<file path="config.mk">
export PLATFORM = ihp-sg13g2
export DESIGN_NAME = sd_block_read
export DESIGN_NICKNAME = d
export VERILOG_FILES = /design/src/rtl/sd_pkg.sv /design/src/rtl/sd_spi_byte.sv /design/src/rtl/sd_block_read.sv
export SDC_FILE = /design/constraint.sdc
export NUM_CORES = 1
export LEC_CHECK = 0
export ABC_AREA = 0
export BUFFER_PORTS_ARGS = -buffer_cell sg13g2_buf_4
export CAP_MARGIN = 30
export CORE_ASPECT_RATIO = 2
export CORE_MARGIN = 22
export CORE_UTILIZATION = 33
export CTS_BUF_LIST = sg13g2_buf_2 sg13g2_buf_4 sg13g2_buf_8
export DETAILED_ROUTE_END_ITERATION = 8
export PLACE_DENSITY = 0.61
export SYNTH_ARGS = -nofsm -noshare
export SYNTH_HDL_FRONTEND = slang
export SYNTH_HIERARCHICAL = 1
export SYNTH_SLANG_ARGS = --single-unit
</file>
<file path="constraint.sdc">
create_clock -name clk -period 2.4 [get_ports clk]
set_input_delay 0.72 -clock clk [delete_from_list [all_inputs] [get_ports clk]]
set_output_delay 0.72 -clock clk [all_outputs]
set_load 0.02 [all_outputs]
</file>
<file path="src/rtl/sd_pkg.sv">
// sd_pkg: shared constants and types for the SD card SPI-mode blocks.
//   - SPI command/token byte values used by the block reader
//   - error codes reported alongside sd_err
//   - state encoding of the block-read FSM
//   - cmd17_byte(): byte k (1..6) of a CMD17 frame for a given block address
package sd_pkg;

  localparam logic [7:0] CMD17       = 8'h51;
  localparam logic [7:0] TOKEN_START = 8'hFE;
  localparam logic [7:0] DUMMY       = 8'hFF;

  localparam logic [1:0] ERR_R1_TIMEOUT = 2'd0;
  localparam logic [1:0] ERR_R1_NONZERO = 2'd1;
  localparam logic [1:0] ERR_TOKEN      = 2'd2;
  localparam logic [1:0] ERR_NOT_INIT   = 2'd3;

  typedef enum logic [3:0] {
    ST_IDLE,
    ST_CMD,
    ST_R1,
    ST_TOKEN,
    ST_DATA,
    ST_CRC,
    ST_END,
    ST_DONE,
    ST_ERR,
    ST_FAIL
  } rd_state_t;

  // Index 0 is the chip-select-high dummy byte; 1..6 form the command frame.
  // The trailing CRC byte is 0xFF because SPI mode ignores CRC on CMD17.
  function automatic logic [7:0] cmd17_byte(input logic [2:0] idx, input logic [31:0] addr);
    logic [7:0] b;
    case (idx)
      3'd1:    b = CMD17;
      3'd2:    b = addr[31:24];
      3'd3:    b = addr[23:16];
      3'd4:    b = addr[15:8];
      3'd5:    b = addr[7:0];
      default: b = DUMMY;
    endcase
    return b;
  endfunction

endpackage

</file>
<file path="src/rtl/sd_spi_byte.sv">
// sd_spi_byte: one full-duplex SPI mode-0 byte transfer, MSB first.
// Ports:
//   clk, rst   system clock, asynchronous active-high reset
//   start      begin a byte (ignored while a byte is in flight)
//   tx[7:0]    byte to shift out on sd_mosi
//   sd_miso    serial data from the card, sampled on sd_ck rising
//   rx[7:0]    received byte, complete when done pulses
//   done       1-cycle pulse at the final sd_ck falling edge of the byte
//   sd_ck      SPI clock, idles low, CLK_DIV clk per half-period
//   sd_mosi    serial data to the card, updated on sd_ck falling, idles high
// A byte lasts exactly 16*CLK_DIV clk from the start cycle to done.
module sd_spi_byte #(
  parameter int CLK_DIV = 4
) (
  input  logic       clk,
  input  logic       rst,
  input  logic       start,
  input  logic [7:0] tx,
  input  logic       sd_miso,
  output logic [7:0] rx,
  output logic       done,
  output logic       sd_ck,
  output logic       sd_mosi
);

  localparam int DIV_W = (CLK_DIV > 1) ? $clog2(CLK_DIV) : 1;
  localparam logic [DIV_W-1:0] DIV_MAX = DIV_W'(CLK_DIV - 1);

  logic             run;
  logic [DIV_W-1:0] div;
  logic [3:0]       edge_cnt;
  logic [7:0]       tx_sh;
  logic [7:0]       rx_sh;

  // Shift engine: the first bit is placed on MOSI at start so it is set up
  // a full half-period before the first rising edge. Even edges rise and
  // sample MISO, odd edges fall and advance MOSI; edge 15 ends the byte.
  always_ff @(posedge clk or posedge rst) begin
    if (rst) begin
      run      <= 1'b0;
      div      <= '0;
      edge_cnt <= 4'd0;
      tx_sh    <= 8'hFF;
      rx_sh    <= 8'h00;
      sd_ck    <= 1'b0;
      sd_mosi  <= 1'b1;
      done     <= 1'b0;
    end else begin
      done <= 1'b0;
      if (!run) begin
        if (start) begin
          run      <= 1'b1;
          div      <= '0;
          edge_cnt <= 4'd0;
          tx_sh    <= tx;
          sd_mosi  <= tx[7];
        end
      end else if (div == DIV_MAX) begin
        div      <= '0;
        edge_cnt <= edge_cnt + 4'd1;
        if (!sd_ck) begin
          sd_ck <= 1'b1;
          rx_sh <= {rx_sh[6:0], sd_miso};
        end else begin
          sd_ck <= 1'b0;
          if (edge_cnt == 4'd15) begin
            run     <= 1'b0;
            done    <= 1'b1;
            sd_mosi <= 1'b1;
          end else begin
            tx_sh   <= {tx_sh[6:0], 1'b1};
            sd_mosi <= tx_sh[6];
          end
        end
      end else begin
        div <= div + 1'b1;
      end
    end
  end

  assign rx = rx_sh;

endmodule

</file>
<file path="src/rtl/sd_block_read.sv">
// sd_block_read: SPI-mode single-block (CMD17) reader for an initialised SD card.
// Ports:
//   clk, rst      system clock, asynchronous active-high reset
//   init_ok       card initialised; requests without it fail with err_code 3
//   sd_ren        1-cycle read request, accepted only when idle
//   sd_addr[31:0] block address, latched on accept
//   busy          high from accept through the done/error pulse
//   sd_ck, sd_mosi, sd_csn, sd_miso   SPI mode-0 bus to the card
//   rd_data[7:0], rd_valid, rd_ready  payload byte stream, held until accepted
//   sd_read_ok    1-cycle pulse when the whole block has been delivered
//   sd_err        1-cycle pulse on abort, err_code[1:0] gives the reason
module sd_block_read
  import sd_pkg::*;
#(
  parameter int CLK_DIV     = 4,
  parameter int BLOCK_BYTES = 512,
  parameter int R1_TRIES    = 8,
  parameter int TOK_TRIES   = 4096
) (
  input  logic        clk,
  input  logic        rst,
  input  logic        init_ok,
  input  logic        sd_ren,
  input  logic [31:0] sd_addr,
  output logic        busy,
  output logic        sd_ck,
  output logic        sd_mosi,
  output logic        sd_csn,
  input  logic        sd_miso,
  output logic [7:0]  rd_data,
  output logic        rd_valid,
  input  logic        rd_ready,
  output logic        sd_read_ok,
  output logic        sd_err,
  output logic [1:0]  err_code
);

  localparam int POLL_MAX = (TOK_TRIES > R1_TRIES) ? TOK_TRIES : R1_TRIES;
  localparam int POLL_W   = $clog2(POLL_MAX + 1);
  localparam logic [POLL_W-1:0] R1_LAST   = POLL_W'(R1_TRIES - 1);
  localparam logic [POLL_W-1:0] TOK_LAST  = POLL_W'(TOK_TRIES - 1);
  localparam logic [POLL_W-1:0] POLL_SAT  = POLL_W'(POLL_MAX);
  localparam logic [9:0]        BLOCK_LAST = 10'(BLOCK_BYTES - 1);

  rd_state_t          state, state_n;
  logic [9:0]         cnt;
  logic [POLL_W-1:0]  poll_cnt;
  logic [31:0]        addr_q;
  logic [1:0]         err_q, err_n;
  logic               csn_q;
  logic [7:0]         rd_data_q;
  logic               rd_valid_q;
  logic               active_q;

  logic               spi_start;
  logic [7:0]         spi_tx;
  logic [7:0]         spi_rx;
  logic               spi_done;

  sd_spi_byte #(.CLK_DIV(CLK_DIV)) u_spi (
    .clk     (clk),
    .rst     (rst),
    .start   (spi_start),
    .tx      (spi_tx),
    .sd_miso (sd_miso),
    .rx      (spi_rx),
    .done    (spi_done),
    .sd_ck   (sd_ck),
    .sd_mosi (sd_mosi)
  );

  // State register.
  always_ff @(posedge clk or posedge rst) begin
    if (rst) state <= ST_IDLE;
    else     state <= state_n;
  end

  // Next state, byte-engine control and error reason. A new SPI byte starts
  // only once the previous one has fully finished (active_q low), and in DATA
  // also only once the consumer has taken the pending byte, so the SPI clock
  // simply stays low while the consumer stalls.
  always_comb begin
    state_n   = state;
    err_n     = err_q;
    spi_start = 1'b0;
    spi_tx    = DUMMY;
    case (state)
      ST_IDLE: begin
        if (sd_ren) begin
          if (init_ok) begin
            state_n = ST_CMD;
          end else begin
            state_n = ST_FAIL;
            err_n   = ERR_NOT_INIT;
          end
        end
      end
      ST_CMD: begin
        spi_tx    = cmd17_byte(cnt[2:0], addr_q);
        spi_start = !active_q;
        if (spi_done && cnt == 10'd6) state_n = ST_R1;
      end
      ST_R1: begin
        spi_start = !active_q;
        if (spi_done) begin
          if (!spi_rx[7]) begin
            if (spi_rx == 8'h00) begin
              state_n = ST_TOKEN;
            end else begin
              state_n = ST_ERR;
              err_n   = ERR_R1_NONZERO;
            end
          end else if (poll_cnt == R1_LAST) begin
            state_n = ST_ERR;
            err_n   = ERR_R1_TIMEOUT;
          end
        end
      end
      ST_TOKEN: begin
        spi_start = !active_q;
        if (spi_done) begin
          if (spi_rx == TOKEN_START) begin
            state_n = ST_DATA;
          end else if (spi_rx != DUMMY || poll_cnt == TOK_LAST) begin
            state_n = ST_ERR;
            err_n   = ERR_TOKEN;
          end
        end
      end
      ST_DATA: begin
        spi_start = !active_q && !rd_valid_q;
        if (rd_valid_q && rd_ready && cnt == BLOCK_LAST) state_n = ST_CRC;
      end
      ST_CRC: begin
        spi_start = !active_q;
        if (spi_done && cnt == 10'd1) state_n = ST_END;
      end
      ST_END: begin
        spi_start = !active_q;
        if (spi_done) state_n = ST_DONE;
      end
      ST_DONE: state_n = ST_IDLE;
      ST_ERR: begin
        spi_start = !active_q;
        if (spi_done) state_n = ST_FAIL;
      end
      ST_FAIL: state_n = ST_IDLE;
      default: state_n = ST_IDLE;
    endcase
  end

  // Datapath: counters, address latch, chip select and the output byte
  // register. Both counters clear on every state change so each phase starts
  // counting from zero.
  always_ff @(posedge clk or posedge rst) begin
    if (rst) begin
      cnt        <= 10'd0;
      poll_cnt   <= '0;
      addr_q     <= 32'd0;
      err_q      <= ERR_R1_TIMEOUT;
      csn_q      <= 1'b1;
      rd_data_q  <= 8'h00;
      rd_valid_q <= 1'b0;
      active_q   <= 1'b0;
    end else begin
      err_q <= err_n;

      if (spi_start)     active_q <= 1'b1;
      else if (spi_done) active_q <= 1'b0;

      // CS drops together with the first command byte, after the dummy byte.
      if (state_n == ST_END || state_n == ST_ERR)
        csn_q <= 1'b1;
      else if (state == ST_CMD && spi_start && cnt != 10'd0)
        csn_q <= 1'b0;

      if (rd_valid_q && rd_ready) begin
        rd_valid_q <= 1'b0;
      end else if (state == ST_DATA && spi_done) begin
        rd_valid_q <= 1'b1;
        rd_data_q  <= spi_rx;
      end

      if (state == ST_IDLE && sd_ren) addr_q <= sd_addr;

      if (state_n != state) begin
        cnt      <= 10'd0;
        poll_cnt <= '0;
      end else begin
        case (state)
          ST_CMD, ST_CRC: if (spi_done) cnt <= cnt + 10'd1;
          ST_DATA: if (rd_valid_q && rd_ready) cnt <= cnt + 10'd1;
          ST_R1, ST_TOKEN: begin
            if (spi_done && poll_cnt != POLL_SAT) poll_cnt <= poll_cnt + 1'b1;
          end
          default: ;
        endcase
      end
    end
  end

  assign busy       = (state != ST_IDLE);
  assign sd_csn     = csn_q;
  assign rd_data    = rd_data_q;
  assign rd_valid   = rd_valid_q;
  assign sd_read_ok = (state == ST_DONE);
  assign sd_err     = (state == ST_FAIL);
  assign err_code   = err_q;

endmodule

</file>
==> results of run 1 <==
[worst reg2reg max path: stages, from the launching register on]
cell      delay, ns
dfrbpq_1       0.23
nor4_2         0.16
nand3_1        0.20
nor2b_1        0.13
a221oi_1       0.26
nand4_1        0.37
buf_1          0.22
o21ai_1        0.14
[final timing paths]
path                            cells past startpoint        start                end
max in group asynchronous                           4          rst        poll_cnt[5]
worst max register to register                      7  u_spi/rx[0]             cnt[7]
worst min register to register                      2  err_code[1]        err_code[1]
worst min-delay path                                2  err_code[1]        err_code[1]
worst max-delay path                                7  u_spi/rx[0]             cnt[7]
min in group asynchronous                           2          rst  u_spi/edge_cnt[1]
[cell usage in the layout (no fill, tap or decap), types with 4 or more instances in the layout]
cell       n
nor2b_1   11
inv_1     38
nand3_1   17
and3_1     5
and2_1     8
nand4_1   11
nand2_1   29
a221oi_1   8
dfrbpq_1  97
buf_8     17
or2_1      4
nor2_1    43
nor4_1     8
nor3_1    14
a22oi_1   20
mux2_1    55
xnor2_1    8
a21oi_1   15
xor2_1     7
o21ai_1   41
a21o_1     6
nand2b_1  22
buf_4     55
buf_1     39
[state kept, by name, summed over array words and instances, names as in the netlist, 2 cells and up]
name / flops
u_spi/edge_cnt: 4
u_spi/tx_sh: 7
state: 4
poll_cnt: 13
u_spi/div: 2
rd_data: 8
u_spi/rx: 8
cnt: 10
err_code: 2
addr_q: 32
[per-stage QoR]
step	cell area [um2]	total power, mW
floorplan	9083	3.755
global placement	9856	3.964
global route	10340	5.139
detailed placement	9856	3.993
CTS	10340	4.956
finish	10340	4.917
[per-layer routing]
layer / vias to the layer above / routed length, um / part of all wire (%)
Metal2: 1817 / 9292 / 55
Metal1: 2020 / - / -
Metal3: 127 / 6846 / 41
Metal4: 4 / 758 / 4.5
Metal5: - / 5 / 0.030
[report_power, final]
group	total [mW]	switching (mW)	internal [mW]
logic	0.926	0.418	0.508
clock network	0.955	0.419	0.535
registers	3.04	0.224	2.81
[area by class of cell]
| type | instances | area share [%] |
|---|---|---|
| flip-flops and latches | 97 | 45.96 |
| clock inverters | 15 | 0.7897 |
| repair buffers | 96 | 10.64 |
| multi-input cells | 349 | 37.52 |
| clock buffers | 17 | 3.879 |
| inverters | 23 | 1.211 |
[synthesized netlist by cell type, drive strengths merged]
library cell   n  area (um2)
dfrbpq        97        4752
mux2          57        1038
nor2          45       333.8
o21ai         41       372.0
nand2         29       210.5
inv           23       125.2
buf           22       312.1
nand2b        22       199.6
a22oi         20       217.0
nand3         17       154.2
a21oi         15       136.1
nor3          14       127.0
nor2b         13       125.2
nand4         11       119.8
nor4          11       152.4
a221oi         8       116.1
and2           8       72.58
xnor2          8       116.1
xor2           7       101.6
a21o           6       76.20
and3           5       63.50
or2            4       36.29
and4           3       43.55
nand3b         3       38.10
or4            2       29.03
dlygate4sd1    1       14.52
[cells by family after synthesis]
| logic type | count (synthesis) | synth area share, % |
|---|---|---|
| AOI/OAI and AO/OA | 90 | 10.10 |
| buffers and inverters | 46 | 4.974 |
| DFF | 97 | 52.32 |
| muxes | 57 | 11.43 |
| and+or+nand+nor | 187 | 18.78 |
| xor gates and xnor gates | 15 | 2.397 |
==> results.yml, run 1 <==
cells_and_area:
  instances_no_fill: 597
  drive_gt1_share_pct: 13.90
  finalNetCount: 622
  area_delta_synth_final_pct: 13.82
  seq_area_um2: 4752
  n_antenna_cell: 0
  finish.utilization_pct: 38.28
  multi_input_area_um2: 3879
  fillers: 1697
timing:
  fin_crit_sh_pct: 77.03
  timing.fmax_mhz: 540.9
  drv_slew: 0
  maxSlewHeadroom_pct: 76.11
  drv_fanout: 1
  fin_crit_ns: 1.849
  setup_slack_ns: 0.5512
  tightestPinTransition_ns: 0.5989
  fin_hold_ws_ns: 0.2926
  hold_viol: 0
  rsz0062_at_grt: "false"
  fin_skew_ns: 0.009869
  finalSetupViolations: 0
  tns_ns: 0
route:
  ant_nets: 0
  vias: 3968
  wl_mm: 16.90
  dr.pass1.iters: 4
  wl_per_cell_um: 28.31
  avgViaCountPerCell: 6.647
  drc_errors: 0
  drt-initial-drc-count: 272
global_route:
  grt_first_pass_wirelength_mm: 26.55
  use_metal2_pct: 14.38
  grt_max_degree: 17
  grt_most_used_layer: "Metal2"
  first_global_vias: 3973
  grt_usage_pct: 5.265
  overflow: 0
  antenna_found_initial: 0
  use_metal4_pct: 0.2447
  use_metal3_pct: 7.312
setup_path:
  cpLargestDelayFamily: "simple AND/OR/NAND/NOR gates"
  crit_required_ns: 2.49
  worstPathCellList: "nor4_2 > nand3_1 > nor2b_1 > a221oi_1 > nand4_1 > buf_1 > o21ai_1"
  crit_path_max_fanout: 7
  end_kind: "flop"
  crit_slowest_cell: "nand4_1"
  critPathMaxStageDelay_ns: 0.37
  critPathBufInv: 1
  cp.arrival_ns: 1.94
  start_kind: "flop"
  ff2ff_setup_slack_ns: 0.55
  path_class: "flop to flop"
synthesis:
  syn_inst: 492
  syn_area_per_cell_um2: 18.46
  seq_area_frac_synth_pct: 52.32
  ys_seq_elements: 97
  syn_nets: 530
  synth_warnings: 4
  synthesis.area_um2: 9083
  ys_types: 34
placement:
  place_inst: 565
  globalplace.congestion: 0.5305
  portBuffers: 54
  dp_slack_ns: 0.4128
  hpwl_mm: 13.36
clocking:
  cts_buffers: 17
  cts_tree: "built"
  clkLatencyLatePin_ns: 0.23
  cts_hold_buffers: 0
  cts_resized: 0
  clk_pin_slew_worst_paths_ns: 0.03
  cts_buffer_depth: 2
  cts.repair_timing.setup_buffer_count: 0
  cts_sinks: 97
  cts_root_buffer: "buf_8"
  cts_max_level: 4
floorplanning:
  num_rows: 61
  io_pins: 55
  n_tap_cell: 0
  die-height_um: 278.6
  die_w_um: 161.3
  core_area_um2: 27010
  initial_utilization_pct: 33.63
  fp.dieArea_um2: 44940
power:
  vdd_drop_max_uv: 6291
  power.density_nw_per_um2: 475.6
  power_leakage_nw: 1094
min_path:
  min_path_type: "flop to flop"
flow_run:
  max_cap_viol_count: 0
status:
  status: "finished, violations left"
  failed_checks: "fanout limit"
Power figures use the tool's default switching activity.
==> inputs of run 2 (changes only) <==
--- a/config.mk
+++ b/config.mk
@@ -13,7 +13,7 @@
 export CORE_UTILIZATION = 33
 export CTS_BUF_LIST = sg13g2_buf_2 sg13g2_buf_4 sg13g2_buf_8
 export DETAILED_ROUTE_END_ITERATION = 8
-export PLACE_DENSITY = 0.61
+export PLACE_DENSITY = 0.63
 export SYNTH_ARGS = -nofsm -noshare
 export SYNTH_HDL_FRONTEND = slang
 export SYNTH_HIERARCHICAL = 1
==> constraint.sdc (replaced) <==
create_clock -name clk -period 1.6 [get_ports clk]
set_input_delay 0.48 -clock clk [delete_from_list [all_inputs] [get_ports clk]]
set_output_delay 0.48 -clock clk [all_outputs]
set_load 0.02 [all_outputs]
==> run 2 against run 1 <==
The flow still finishes with violations (fanout limit). Utilization up 1.5 points. Fmax up 23%. Highest routed layer is now Metal4. Critical endpoint is now cnt[8]. Final area up 4.0%.
==> results.yml, run 2 (synthesized netlist as in run 1, its figures left out) <==
status:
  status: "finished, violations left"
  failed_checks: "fanout limit"
timing:
  setup_slack_ns: 0.09123
  hold_viol: 0
  maxSlewHeadroom_pct: 85.46
  timing.fmax_mhz: 662.8
  drv_fanout: 1
  fin_crit_ns: 1.509
  fin_skew_ns: 0.004312
  tightestPinTransition_ns: 0.3646
  drv_slew: 0
  rsz0062_at_grt: "true"
  fin_crit_sh_pct: 94.30
  finalSetupViolations: 0
  tns_ns: 0
floorplanning:
  num_rows: 61
  die_w_um: 161.3
  die-height_um: 278.6
  fp.dieArea_um2: 44940
  core_area_um2: 27010
  n_tap_cell: 0
  io_pins: 55
  initial_utilization_pct: 33.63
route:
  drt-initial-drc-count: 195
  avgViaCountPerCell: 6.331
  ant_nets: 0
  wl_mm: 17.52
  vias: 4039
  wl_per_cell_um: 27.46
  dr.pass1.iters: 4
  drc_errors: 0
global_route:
  overflow: 0
  first_global_vias: 4070
  grt_first_pass_wirelength_mm: 27.71
  grt_usage_pct: 5.515
  antenna_found_initial: 0
  grt_max_degree: 17
setup_path:
  path_class: "flop to flop"
  cp.arrival_ns: 1.62
  start_kind: "flop"
  crit_path_max_fanout: 8
  crit_required_ns: 1.71
  end_kind: "flop"
placement:
  hpwl_mm: 14.00
  globalplace.congestion: 0.5273
  dp_slack_ns: -0.04683
  portBuffers: 54
  placed_area_um2: 10080
power:
  power_leakage_nw: 1073
  power.density_nw_per_um2: 695.5
  vdd_drop_max_uv: 8872
cells_and_area:
  top_register: "addr_q"
  drive_gt1_share_pct: 17.24
  largest_reg_flops: 32
  top_regs: "addr_q: 32 flops, poll_cnt: 13 flops, cnt: 10 flops"
  finalNetCount: 663
  final_cell_mix: "90 x dfrbpq_1, 69 x buf_1, 56 x buf_4, 55 x mux2_1, 43 x nor2_1"
  layout_commonest_cell: "dfrbpq_1"
  n_antenna_cell: 0
  area_delta_synth_final_pct: 18.36
  fin_area_um2: 10750
clocking:
  clk_pin_slew_worst_paths_ns: 0.03
  cts_buffers: 17
  cts_root_buffer: "buf_8"
  clkLatencyLatePin_ns: 0.23
  cts_buffer_depth: 2
  cts_hold_buffers: 0
  cts_tree: "built"
  cts_max_level: 4
  cts_sinks: 97
flow_run:
  max_cap_viol_count: 0
min_path:
  min_path_type: "flop to flop"
==> run 2: cell types whose count changed in the layout (fill, tap and decap cells not counted), moves of 2 or more <==
cell      previous run  this run
nor4_1               8         6
dfrbpq_1            97        90
buf_1               39        69
buf_2                2        10
dfrbpq_2             0         7
nor4_2               3         5
buf_8               17        19
==> run 2: worst paths after layout <==
kind	endpoint	cells past startpoint	start	slack, ns
worst max-delay path	cnt[8]	9	poll_cnt[6]	0.09
worst min-delay path	err_code[1]	2	err_code[1]	0.30
worst max register to register	cnt[8]	9	poll_cnt[6]	0.09
worst min register to register	err_code[1]	2	err_code[1]	0.30
max in group asynchronous	poll_cnt[0]	4	rst	0.59
min in group asynchronous	rd_data[4]	2	rst	0.51
==> run 2: worst max-delay path, cell delays in order, from the launching register on <==
cell      delay [ns]
dfrbpq_1        0.20
or4_1           0.23
nor4_2          0.23
a21oi_2         0.12
o21ai_1         0.11
nand3b_1        0.12
nand4_1         0.09
buf_8           0.10
buf_4           0.11
o21ai_1         0.07
==> run 2: metal layers <==
layer	routed length [um]	vias to the layer above	part of all wire, %	track usage [%]
Metal5	0	-	0	0
Metal4	731	0	4.2	0.1529
Metal3	6615	128	38	7.359
Metal2	10170	1820	58	15.56
Metal1	-	2091	-	-
==> run 2: stage by stage <==
stage          hold WS, ns  utilization, %  instances  power [mW]
5_1_grt             0.3149           39.81        638       7.827
3_5_place_dp        0.2851           37.31        591       6.049
2_1_floorplan       0.2660               -        492       5.627
6_report            0.2969           39.81        638       7.477
3_3_place_gp        0.2836           37.28        590       6.004
4_1_cts             0.2962           39.13        623       7.497
==> run 2: repair_timing <==
action	4_1_cts	5_1_grt
pin swaps	0	13
resized for setup	2	18
setup endpoints to repair	20	31
setup buffers	0	15
==> run 2: layout make-up <==
class,count,area (um2)
timing repair buffer,137,1452
clock buffer,17,401.0
multi-input combinational,349,3925
fill,1681,16260
clock inverter,15,81.65
sequential,97,4765
inverter,23,127.0
==> run 2: power by group <==
part | switching, mW | internal [mW] | total [mW]
combinational | 0.672 | 0.830 | 1.50
sequential | 0.318 | 4.23 | 4.54
clock | 0.627 | 0.803 | 1.43
total | 1.62 | 5.86 | 7.48
